[src/rtl/button_conditioner.sv]
// N-channel push-button front end: synchroniser, debouncer and press/release/repeat pulse FSM.
// Each channel is independent; pulses are registered and exactly one cycle wide.
module button_conditioner #(
  parameter int N_BTN         = 3,
  parameter int SYNC_STAGES   = 2,
  parameter int DEBOUNCE_CYC  = 250000,
  parameter int REPEAT_DELAY  = 12500000,
  parameter int REPEAT_PERIOD = 3125000,
  parameter bit ACTIVE_LOW    = 1'b0
) (
  input  logic             clk,
  input  logic             rst_n,
  input  logic [N_BTN-1:0] btn_raw,
  input  logic             enable,
  input  logic [N_BTN-1:0] repeat_en,
  output logic [N_BTN-1:0] btn_level,
  output logic [N_BTN-1:0] btn_press,
  output logic [N_BTN-1:0] btn_release
);

  localparam int DB_W    = $clog2(DEBOUNCE_CYC + 1);
  localparam int RPT_MAX = (REPEAT_DELAY > REPEAT_PERIOD) ? REPEAT_DELAY : REPEAT_PERIOD;
  localparam int RPT_W   = $clog2(RPT_MAX + 1);

  localparam logic [DB_W-1:0]  DB_LAST  = DB_W'(DEBOUNCE_CYC - 1);
  localparam logic [RPT_W-1:0] DLY_LAST = RPT_W'(REPEAT_DELAY - 1);
  localparam logic [RPT_W-1:0] PER_LAST = RPT_W'(REPEAT_PERIOD - 1);
  localparam logic             REL_VAL  = ACTIVE_LOW;

  typedef enum logic [1:0] {
    ST_IDLE   = 2'd0,
    ST_HELD   = 2'd1,
    ST_REPEAT = 2'd2
  } state_t;

  for (genvar i = 0; i < N_BTN; i++) begin : g_ch
    logic [SYNC_STAGES-1:0] sync_q;
    logic                   s_q;
    logic                   level_q, level_d;
    logic [DB_W-1:0]        db_cnt_q, db_cnt_d;
    state_t                 state_q, state_d;
    logic [RPT_W-1:0]       rpt_cnt_q, rpt_cnt_d;
    logic                   press_q, press_d;
    logic                   release_q, release_d;
    logic                   rise, fall;

    // Polarity is normalised in the flop after the chain so s_q is always 1 = pressed.
    always_ff @(posedge clk or negedge rst_n) begin
      if (!rst_n) begin
        sync_q <= {SYNC_STAGES{REL_VAL}};
        s_q    <= 1'b0;
      end else begin
        sync_q <= {sync_q[SYNC_STAGES-2:0], btn_raw[i]};
        s_q    <= sync_q[SYNC_STAGES-1] ^ REL_VAL;
      end
    end

    always_comb begin
      level_d  = level_q;
      db_cnt_d = '0;
      rise     = 1'b0;
      fall     = 1'b0;
      if (s_q != level_q) begin
        if (db_cnt_q == DB_LAST) begin
          level_d = s_q;
          rise    = s_q;
          fall    = ~s_q;
        end else begin
          db_cnt_d = db_cnt_q + DB_W'(1);
        end
      end
    end

    always_comb begin
      state_d   = state_q;
      rpt_cnt_d = rpt_cnt_q;
      press_d   = 1'b0;
      release_d = 1'b0;
      case (state_q)
        ST_IDLE: begin
          rpt_cnt_d = '0;
          if (rise) begin
            state_d = ST_HELD;
            press_d = enable;
          end
        end
        default: begin
          // A release always wins over a repeat that falls due in the same cycle.
          if (fall) begin
            state_d   = ST_IDLE;
            rpt_cnt_d = '0;
            release_d = enable;
          end else if (!enable || !repeat_en[i]) begin
            state_d   = ST_HELD;
            rpt_cnt_d = '0;
          end else if (rpt_cnt_q == ((state_q == ST_HELD) ? DLY_LAST : PER_LAST)) begin
            state_d   = ST_REPEAT;
            rpt_cnt_d = '0;
            press_d   = 1'b1;
          end else begin
            rpt_cnt_d = rpt_cnt_q + RPT_W'(1);
          end
        end
      endcase
    end

    always_ff @(posedge clk or negedge rst_n) begin
      if (!rst_n) begin
        level_q   <= 1'b0;
        db_cnt_q  <= '0;
        state_q   <= ST_IDLE;
        rpt_cnt_q <= '0;
        press_q   <= 1'b0;
        release_q <= 1'b0;
      end else begin
        level_q   <= level_d;
        db_cnt_q  <= db_cnt_d;
        state_q   <= state_d;
        rpt_cnt_q <= rpt_cnt_d;
        press_q   <= press_d;
        release_q <= release_d;
      end
    end

    assign btn_level[i]   = level_q;
    assign btn_press[i]   = press_q;
    assign btn_release[i] = release_q;
  end

endmodule
[config.mk]
export PLATFORM = asap7
export DESIGN_NAME = button_conditioner
export DESIGN_NICKNAME = d
export VERILOG_FILES = /design/src/rtl/button_conditioner.sv
export SDC_FILE = /design/constraint.sdc
export NUM_CORES = 1
export LEC_CHECK = 0
export BUFFER_PORTS_ARGS = -buffer_cell BUFx2_ASAP7_75t_R
export CORE_MARGIN = 1
export CORE_UTILIZATION = 50
export CORNER = BC
export DETAILED_ROUTE_END_ITERATION = 8
export PLACE_DENSITY = 0.69
export SLEW_MARGIN = 40
export SYNTH_ARGS = -nofsm -noshare
export SYNTH_HDL_FRONTEND = slang
export SYNTH_SLANG_ARGS = --single-unit
[constraint.sdc]
# times in ps, capacitances in fF
create_clock -name clk -period 750 [get_ports clk]
set_input_delay 112.5 -clock clk [delete_from_list [all_inputs] [get_ports clk]]
set_output_delay 112.5 -clock clk [all_outputs]
set_load 2 [all_outputs]
[asap7_excerpts/config.mk]
# Some lines of asap7/config.mk
# A value set with ?= is a default, which the design's own settings replace.
export DONT_USE_CELLS          = *x1p*_ASAP7* *xp*_ASAP7*
export DONT_USE_CELLS          += SDF* ICG*
export IO_PLACER_H             ?= M4
export IO_PLACER_V             ?= M5
export PLACE_DENSITY ?= 0.60
export MIN_ROUTING_LAYER       ?= M2
export MIN_CLK_ROUTING_LAYER   ?= M4
export MAX_ROUTING_LAYER       ?= M7
[asap7_excerpts/tech.lef]
# Some lines of asap7/lef/asap7_tech_1x_201209.lef
LAYER M1
  TYPE ROUTING ;
  DIRECTION VERTICAL ;
  PITCH 0.036 ;
  WIDTH 0.018 ;
END M1
LAYER M2
  TYPE ROUTING ;
  DIRECTION HORIZONTAL ;
  WIDTH 0.018 ;
  PITCH 0.045 0.036 ;
END M2
LAYER M3
  TYPE ROUTING ;
  DIRECTION VERTICAL ;
  PITCH 0.036 ;
  WIDTH 0.018 ;
END M3
LAYER M4
  TYPE ROUTING ;
  DIRECTION HORIZONTAL ;
  PITCH 0.048 ;
  WIDTH 0.024 ;
END M4
LAYER M5
  TYPE ROUTING ;
  DIRECTION VERTICAL ;
  PITCH 0.048 ;
  WIDTH 0.024 ;
END M5
LAYER M6
  TYPE ROUTING ;
  DIRECTION HORIZONTAL ;
  PITCH 0.064 ;
  WIDTH 0.032 ;
END M6
LAYER M7
  TYPE ROUTING ;
  DIRECTION VERTICAL ;
  PITCH 0.064 ;
  WIDTH 0.032 ;
  TYPE ROUTING ;
  DIRECTION VERTICAL ;
END M7
# Some lines of asap7/lef/asap7sc7p5t_28_R_1x_220121a.lef
SITE asap7sc7p5t
  CLASS CORE ;
  SIZE 0.054 BY 0.270 ;
END asap7sc7p5t
[asap7_excerpts/setRC.tcl]
# Some lines of asap7/setRC.tcl
# kohm/um and fF/um, for estimates until the routed wires are extracted.
set_layer_rc -layer M2 -resistance 4.62311E-02 -capacitance 1.84542E-01
set_layer_rc -layer M3 -resistance 3.63251E-02 -capacitance 1.53955E-01
set_layer_rc -layer M4 -resistance 2.03083E-02 -capacitance 1.89434E-01
set_layer_rc -layer M5 -resistance 1.93005E-02 -capacitance 1.71593E-01
set_layer_rc -layer M6 -resistance 1.18619E-02 -capacitance 1.76146E-01
set_layer_rc -layer M7 -resistance 1.25311E-02 -capacitance 1.47030E-01
set_wire_rc -signal -resistance 3.23151E-02 -capacitance 1.73323E-01
set_wire_rc -clock -resistance 5.13971E-02 -capacitance 1.44549E-01
[asap7_excerpts/cells.lib]
/* Parts of the Liberty data used for synthesis and timing (excerpt, values as in the source).
   Cells: for some kinds of gate, the type with the most instances after synthesis. Some cells of
   the worst setup path after layout are included. Some of that path's arcs have their delay table,
   in full. The other tables are samples, cut to their first index points. Units and nominal
   conditions, the same in each file, are given once. Everything else is left out. */
/* asap7/lib/NLDM/asap7sc7p5t_INVBUF_RVT_FF_nldm_220122.lib.gz */
library (asap7sc7p5t_INVBUF_RVT_FF_nldm_211120) {
  delay_model : table_lookup;
  capacitive_load_unit (1,ff);
  leakage_power_unit : "1pW";
  time_unit : "1ps";
  voltage_unit : "1V";
  nom_temperature : 0;
  nom_voltage : 0.77;
  operating_conditions (PVT_0P77V_0C) {
    process : 1;
    temperature : 0;
    voltage : 0.77;
  }
  cell (INVx1_ASAP7_75t_R) {
    area : 0.04374;
    leakage_power () {
      value : 32.6162;
    }
    pin (Y) {
      direction : output;
      function : "!A";
    }
    pin (A) {
      direction : input;
      capacitance : 0.683716;
    }
  }
}
/* asap7/lib/NLDM/asap7sc7p5t_SIMPLE_RVT_FF_nldm_211120.lib.gz */
library (asap7sc7p5t_SIMPLE_RVT_FF_nldm_250407) {
  lu_table_template (delay_template_7x7) {
    variable_1 : input_net_transition;
    variable_2 : total_output_net_capacitance;
  }
  power_lut_template (power_template_7x7) {
    variable_1 : input_transition_time;
    variable_2 : total_output_net_capacitance;
  }
  cell (AND3x1_ASAP7_75t_R) {
    area : 0.08748;
    cell_leakage_power : 64.4823;
    leakage_power () {
      value : 64.4823;
    }
    pin (Y) {
      direction : output;
      function : "(A * B * C)";
      internal_power () {
        related_pin : "C";
        rise_power (power_template_7x7) {
          index_1 ("5, 10, 20");
          index_2 ("0.72, 1.44");
          values ( \
            "0.362125, 0.371959", \
            "0.351447, 0.361175", \
            "0.34154, 0.347904" \
          );
        }
      }
    }
    pin (A) {
      direction : input;
      capacitance : 0.653322;
    }
    pin (B) {
      direction : input;
      capacitance : 0.612447;
    }
    pin (C) {
      direction : input;
      capacitance : 0.645417;
    }
  }
  cell (NAND2x1_ASAP7_75t_R) {
    area : 0.08748;
    cell_leakage_power : 73.0228;
    leakage_power () {
      value : 73.0228;
    }
    pin (Y) {
      direction : output;
      function : "(!A) + (!B)";
    }
    pin (A) {
      direction : input;
      capacitance : 1.07898;
    }
    pin (B) {
      direction : input;
      capacitance : 1.08055;
    }
  }
  cell (OR3x1_ASAP7_75t_R) {
    area : 0.08748;
    cell_leakage_power : 72.8067;
    leakage_power () {
      value : 72.8067;
    }
    pin (Y) {
      direction : output;
      function : "(A) + (B) + (C)";
    }
    pin (A) {
      direction : input;
      capacitance : 0.653695;
    }
    pin (B) {
      direction : input;
      capacitance : 0.613187;
    }
    pin (C) {
      direction : input;
      capacitance : 0.646268;
    }
  }
  cell (OR5x1_ASAP7_75t_R) {
    area : 0.11664;
    pin (Y) {
      direction : output;
      function : "(A) + (B) + (C) + (D) + (E)";
      timing () {
        related_pin : "E";
        timing_sense : positive_unate;
        timing_type : combinational;
        cell_fall (delay_template_7x7) {
          index_1 ("5, 10, 20, 40, 80, 160, 320");
          index_2 ("0.72, 1.44, 2.88, 5.76, 11.52, 23.04, 46.08");
          values ( \
            "31.5083, 34.6834, 39.835, 48.3359, 63.0679, 90.3514, 143.77", \
            "32.3439, 35.5111, 40.6736, 49.1681, 63.9006, 91.1815, 144.6", \
            "33.7983, 36.968, 42.1233, 50.6051, 65.3382, 92.6386, 146.06", \
            "36.176, 39.3605, 44.5211, 53.0345, 67.7755, 95.0875, 148.482", \
            "39.1863, 42.4702, 47.7857, 56.4203, 71.3412, 98.781, 152.188", \
            "43.464, 46.8916, 52.3713, 61.2829, 76.4368, 104.05, 157.606", \
            "50.9656, 54.6716, 60.5459, 69.905, 85.5438, 113.487, 167.243" \
          );
        }
      }
    }
    pin (A) {
      direction : input;
      capacitance : 0.56734;
    }
    pin (B) {
      direction : input;
      capacitance : 0.522478;
    }
    pin (C) {
      direction : input;
      capacitance : 0.520474;
    }
    pin (D) {
      direction : input;
      capacitance : 0.52088;
    }
    pin (E) {
      direction : input;
      capacitance : 0.561649;
    }
  }
}
/* asap7/lib/NLDM/asap7sc7p5t_SEQ_RVT_FF_nldm_220123.lib */
library (asap7sc7p5t_SEQ_RVT_FF_nldm_220123) {
  lu_table_template (delay_template_7x7) {
    variable_1 : input_net_transition;
    variable_2 : total_output_net_capacitance;
  }
  power_lut_template (passive_power_template_7x1) {
    variable_1 : input_transition_time;
  }
  cell (DFFASRHQNx1_ASAP7_75t_R) {
    area : 0.37908;
    leakage_power () {
      value : 190.671;
    }
    pin (QN) {
      direction : output;
      function : "IQN";
      timing () {
        related_pin : "CLK";
        timing_sense : non_unate;
        timing_type : rising_edge;
        cell_fall (delay_template_7x7) {
          index_1 ("5, 10, 20, 40, 80, 160, 320");
          index_2 ("0.72, 1.44, 2.88, 5.76, 11.52, 23.04, 46.08");
          values ( \
            "36.5224, 40.4407, 46.7566, 56.3899, 71.9257, 99.6584, 153.253", \
            "38.0546, 41.9779, 48.2945, 57.9249, 73.4601, 101.169, 154.744", \
            "40.8568, 44.7739, 51.0991, 60.73, 76.2625, 103.966, 157.508", \
            "45.0069, 48.9207, 55.2367, 64.8754, 80.4174, 108.155, 161.747", \
            "50.5199, 54.4289, 60.7485, 70.3828, 85.9414, 113.695, 167.257", \
            "57.7569, 61.6462, 67.9493, 77.5765, 93.1119, 120.851, 174.49", \
            "66.8251, 70.6945, 76.9778, 86.5942, 102.135, 129.85, 183.41" \
          );
        }
      }
    }
    pin (CLK) {
      direction : input;
      capacitance : 0.503152;
      internal_power () {
        when : "(!D * !RESETN * !SETN * !QN)";
        rise_power (passive_power_template_7x1) {
          index_1 ("5, 10, 20");
          values ( \
            "0.3345, 0.32966, 0.324972" \
          );
        }
      }
    }
    pin (D) {
      direction : input;
      capacitance : 0.623429;
    }
    pin (RESETN) {
      direction : input;
      capacitance : 0.802909;
    }
    pin (SETN) {
      direction : input;
      capacitance : 1.16446;
    }
    ff (IQN,IQNN) {
      clear : "!SETN";
      clocked_on : "CLK";
      next_state : "!D";
      preset : "!RESETN";
    }
  }
}
Cells and area after synthesis, for the excerpt's cell types

Cells by type:

| cell type                     | count | total area (µm²) |
|---|---|---|
| DFFASRHQNx1                   | 150   | 56.862 |
| AND3x1                        | 100   | 8.748 |
| NAND2x1                       | 84    | 7.348 |
| INVx1                         | 55    | 2.406 |
| OR3x1                         | 40    | 3.499 |
| OR5x1                         | 22    | 2.566 |
| types not in the excerpt (30) | 244   | 26.054 |
| all cells                     | 695   | 107.484 |

Slew, load and delay along the final worst setup path

Loads are pin plus wire capacitance. Wire resistance can move a delay away from a plain table lookup.

Kind: reg-to-reg
Clock arrival at the launching flip-flop: 61.3 ps

Arc by arc:

| cell type   | pins    | transitions | wire delay to the input (ps) | input slew (ps) | fanout | output load (fF) | cell delay (ps) | arrival at the output (ps) |
|---|---|---|---|---|---|---|---|---|
| DFFASRHQNx1 | CLK->QN | rise->fall  | 0.0                          | 11.7            | 6      | 5.10             | 55.9            | 117.3 |
| OR4x1       | D->Y    | fall->fall  | 0.5                          | 39.5            | 3      | 2.71             | 37.2            | 155.0 |
| OR4x1       | C->Y    | fall->fall  | 0.2                          | 20.7            | 1      | 0.71             | 27.7            | 182.9 |
| OR5x1       | E->Y    | fall->fall  | 0.1                          | 9.9             | 6      | 5.83             | 48.9            | 231.8 |
| NOR3x1      | C->Y    | fall->rise  | 0.9                          | 38.3            | 2      | 2.19             | 17.8            | 250.5 |
| NOR3x1      | B->Y    | rise->fall  | 0.2                          | 26.4            | 26     | 20.84            | 59.8            | 310.5 |
| AO222x2     | A2->Y   | fall->fall  | 1.0                          | 120.2           | 1      | 0.86             | 45.8            | 357.3 |

Arrival: 357.4 ps
Required time: 805.4 ps
Path slack: 448.0 ps

==> run_results.csv <==
group,metric,value,unit
synth,synthDistinctLibCells,36,
critical_path,critPathMaxFanout,26,
routing,first_iter_violations,201,
layout,diodes,0,
timing,slew_headroom,36.3,%
timing,fin_skew,4.06,ps
timing,tns,0,ps
critical_path,worst-path-buf-inv,0,
critical_path,ff2ff_path_depth,6,
cts,cts_buffers,17,
worst_hold_path,hold_depth,1,
cts,cts_tree,"done",
critical_path,worstSetupStartpoint,"g_ch[1].db_cnt_q[0]$_DFF_PN0_",
routing,firstDrtPassIters,3,
routing,vias,6785,
placed_design,port_buffers,17,
timing,finalSetupViolCount,0,
grt,grt_pass1_vias,6397,
grt,grt_usage,7.64,%
synth,yosys_most_used_dff,"DFFASRHQNx1",
synth,synth_sequential_area_ratio,52.9,%
synth,async_reset_ff_share,100,%
layout,area_delta_synth_final,13.6,%
critical_path,crit_type,"reg -> reg",
synth,synth_area,107,µm²
synth,synth_area_per_cell,0.155,µm²
pwr,irDropWorstVdd,1.77,mV
worst_hold_path,hp-class,"reg -> reg",
critical_path,r2r-start,"g_ch[1].db_cnt_q[0]$_DFF_PN0_",
timing,tightest_slew,204,ps
timing,post-route-min-period,302,ps
synth,yosys_warnings,1,
cts,cts.sink_count,150,
critical_path,startpoint_type,"register",
grt,grtUsagem2,18.3,%
synth,synth_cells,695,
grt,grt_pass1_wl,2.89,mm
timing,holdWs,29.1,ps
grt,grt.m3_usage,15.3,%
grt,overflow,0,
timing,fmax,3.31,GHz
cts,path_clk_slew,12,ps
job,cap_viol_max_count,0,
timing,rsz0062_at_grt,"no",
critical_path,cp.required,805,ps
floorplan,die_w,16.7,µm
pwr,powerDensity,4080,nW/µm²
critical_path,crit_cells,6,
pwr,p_leak,53.8,nW
critical_path,path_cells,"OR4x1 > OR4x1 > OR5x1 > NOR3x1 > NOR3x1 > AO222x2",
routing,wl,1.70,mm
placed_design,place.gp.congestion,0.573,
placed_design,hpwl,1.16,mm
grt,gr-max-usage-layer,"M2",
floorplan,dieArea,278,µm²
floorplan,ioPinCount,18,
critical_path,critPathCaptureType,"register",
cts,cts_hold_buf,0,
synth,ys_ff_latch,150,
floorplan,start_util,50.4,%
critical_path,crit_arrival,357,ps
floorplan,fp-row-count,54,
worst_hold_path,hold_path.startpoint,"g_ch[0].sync_q[0]$_DFF_PN0_",
routing,antenna_left,0,
timing,finalHoldViolCount,0,
cts,cts_root_buf,"BUFx4",
timing,drv_slew,0,
routing,avgViaCountPerCell,6.93,
run_status,status,"completed",
critical_path,max_stage_delay,60,ps
layout,nets,867,
layout,final_layout_size_suffix_gt1_share,19.5,%
grt,grt_max_degree,95,
timing,post-route-period-util,40.3,%
cts,clkLatencyLatePin,62,ps
cts,cts_max_level,4,
cts,cts_resized,0,
cts,cts.repair_timing.setup_buffer_count,0,
critical_path,crit_family,"simple AND/OR/NAND/NOR gates",
floorplan,coreArea,213,µm²
floorplan,die_h,16.7,µm
routing,post_drt_wl_per_cell,1.74,µm
routing,drc,0,
cts,cts_buffer_depth,2,
critical_path,worst_path_max_delay_cell,"NOR3x1",
grt,grtUsagem4,1.84,%
metrics by stage:
| stage | power [mW] | util, % | instances | setup WS (ps) | instance area, µm² |
|---|---|---|---|---|---|
| floorplan | 0.206 | - | 844 | 474 | 114 |
| global placement | 0.214 | 54.7 | 945 | 440 | 117 |
| detailed placement | 0.214 | 54.7 | 945 | 437 | 117 |
| CTS | 0.500 | 57.1 | 977 | 433 | 122 |
| global route | 0.513 | 57.2 | 979 | 438 | 122 |
| finish | 0.499 | 57.2 | 979 | 448 | 122 |
cell usage in the layout, fill, tap and decap left out, types with 5 or more instances in the layout:
cell / netlist / final
NOR2x1: 7 / 7
OR4x1: 23 / 23
OR3x1: 40 / 40
AND2x2: 38 / 38
AND4x1: 18 / 18
INVx4: 0 / 5
INVx1: 55 / 55
OR2x2: 31 / 31
BUFx10: 0 / 16
XOR2x2: 25 / 25
NAND2x1: 84 / 84
AOI21x1: 5 / 5
DFFASRHQNx1: 150 / 150
AND3x1: 100 / 100
OAI21x1: 27 / 27
BUFx2: 24 / 17
OR5x1: 22 / 22
TIEHIx1: 1 / 150
power by group:
group / internal (mW) / leakage (nW) / total [mW] / switching [mW]
logic: 0.00969 / 34.0 / 0.0319 / 0.0221
clock network: 0.164 / 4.62 / 0.287 / 0.122
registers: 0.175 / 15.1 / 0.180 / 0.00507
total: 0.349 / 53.8 / 0.499 / 0.150
kinds of logic (layout without fill, tap and decap cells):
logic type	count (synthesis)	count (layout)	share of synthesized area, %
other	1	150	0.0407
AO/OA/AOI/OAI	53	53	5.82
XOR/XNOR	29	29	4.34
AND/OR/NAND/NOR	382	382	32.9
buffers and inverters	80	107	3.95
flip-flops	150	150	52.9
Yosys cell counts, types with 5 or more instances:
master         n  area [µm²]
DFFASRHQNx1  150        56.9
AND3x1       100        8.75
NAND2x1       84        7.35
INVx1         55        2.41
OR3x1         40        3.50
AND2x2        38        3.32
OR2x2         31        2.71
OAI21x1       27        3.15
XOR2x2        25        4.01
BUFx2         24        1.75
OR4x1         23        2.35
OR5x1         22        2.57
AND4x1        18        1.84
NOR2x1         7       0.612
AOI21x1        5       0.583
sequential cells by signal, summed over array words and instances (netlist names):
name / flops
g_ch.rpt_cnt_q: 72
g_ch.db_cnt_q: 54
g_ch.press_q: 3
g_ch.release_q: 3
g_ch.state_q: 6
g_ch.sync_q: 6
g_ch.level_q: 3
g_ch.s_q: 3
area by class of cell:
cell class	instances	area, µm²
Clock inverter	10	0.831
Tie cell	150	6.56
Inverter	55	2.41
Clock buffer	22	4.26
Fill cell	1120	91.3
Sequential cell	150	56.9
Tap cell	108	3.15
Timing Repair Buffer	20	1.66
Multi-Input combinational cell	464	46.3
final timing paths:
| check | to | slack [ps] |
|---|---|---|
| setup / recovery | g_ch[1].state_q[0]$_DFFE_PN0P_ | 448 |
| setup reg to reg | g_ch[1].state_q[0]$_DFFE_PN0P_ | 448 |
| hold / removal | g_ch[0].sync_q[1]$_DFF_PN0_ | 29 |
| max in group asynchronous | g_ch[2].state_q[0]$_DFFE_PN0P_ | 566 |
| hold reg to reg | g_ch[0].sync_q[1]$_DFF_PN0_ | 29 |
| min in group asynchronous | g_ch[0].db_cnt_q[2]$_DFF_PN0_ | 63 |
layer usage:
layer / part of all wire [%] / routed length (µm)
M7: 0 / 0
M6: 0 / 0
M5: 1.6 / 28
M4: 6.2 / 106
M3: 51 / 868
M2: 41 / 695
Power figures use the tool's default switching activity.
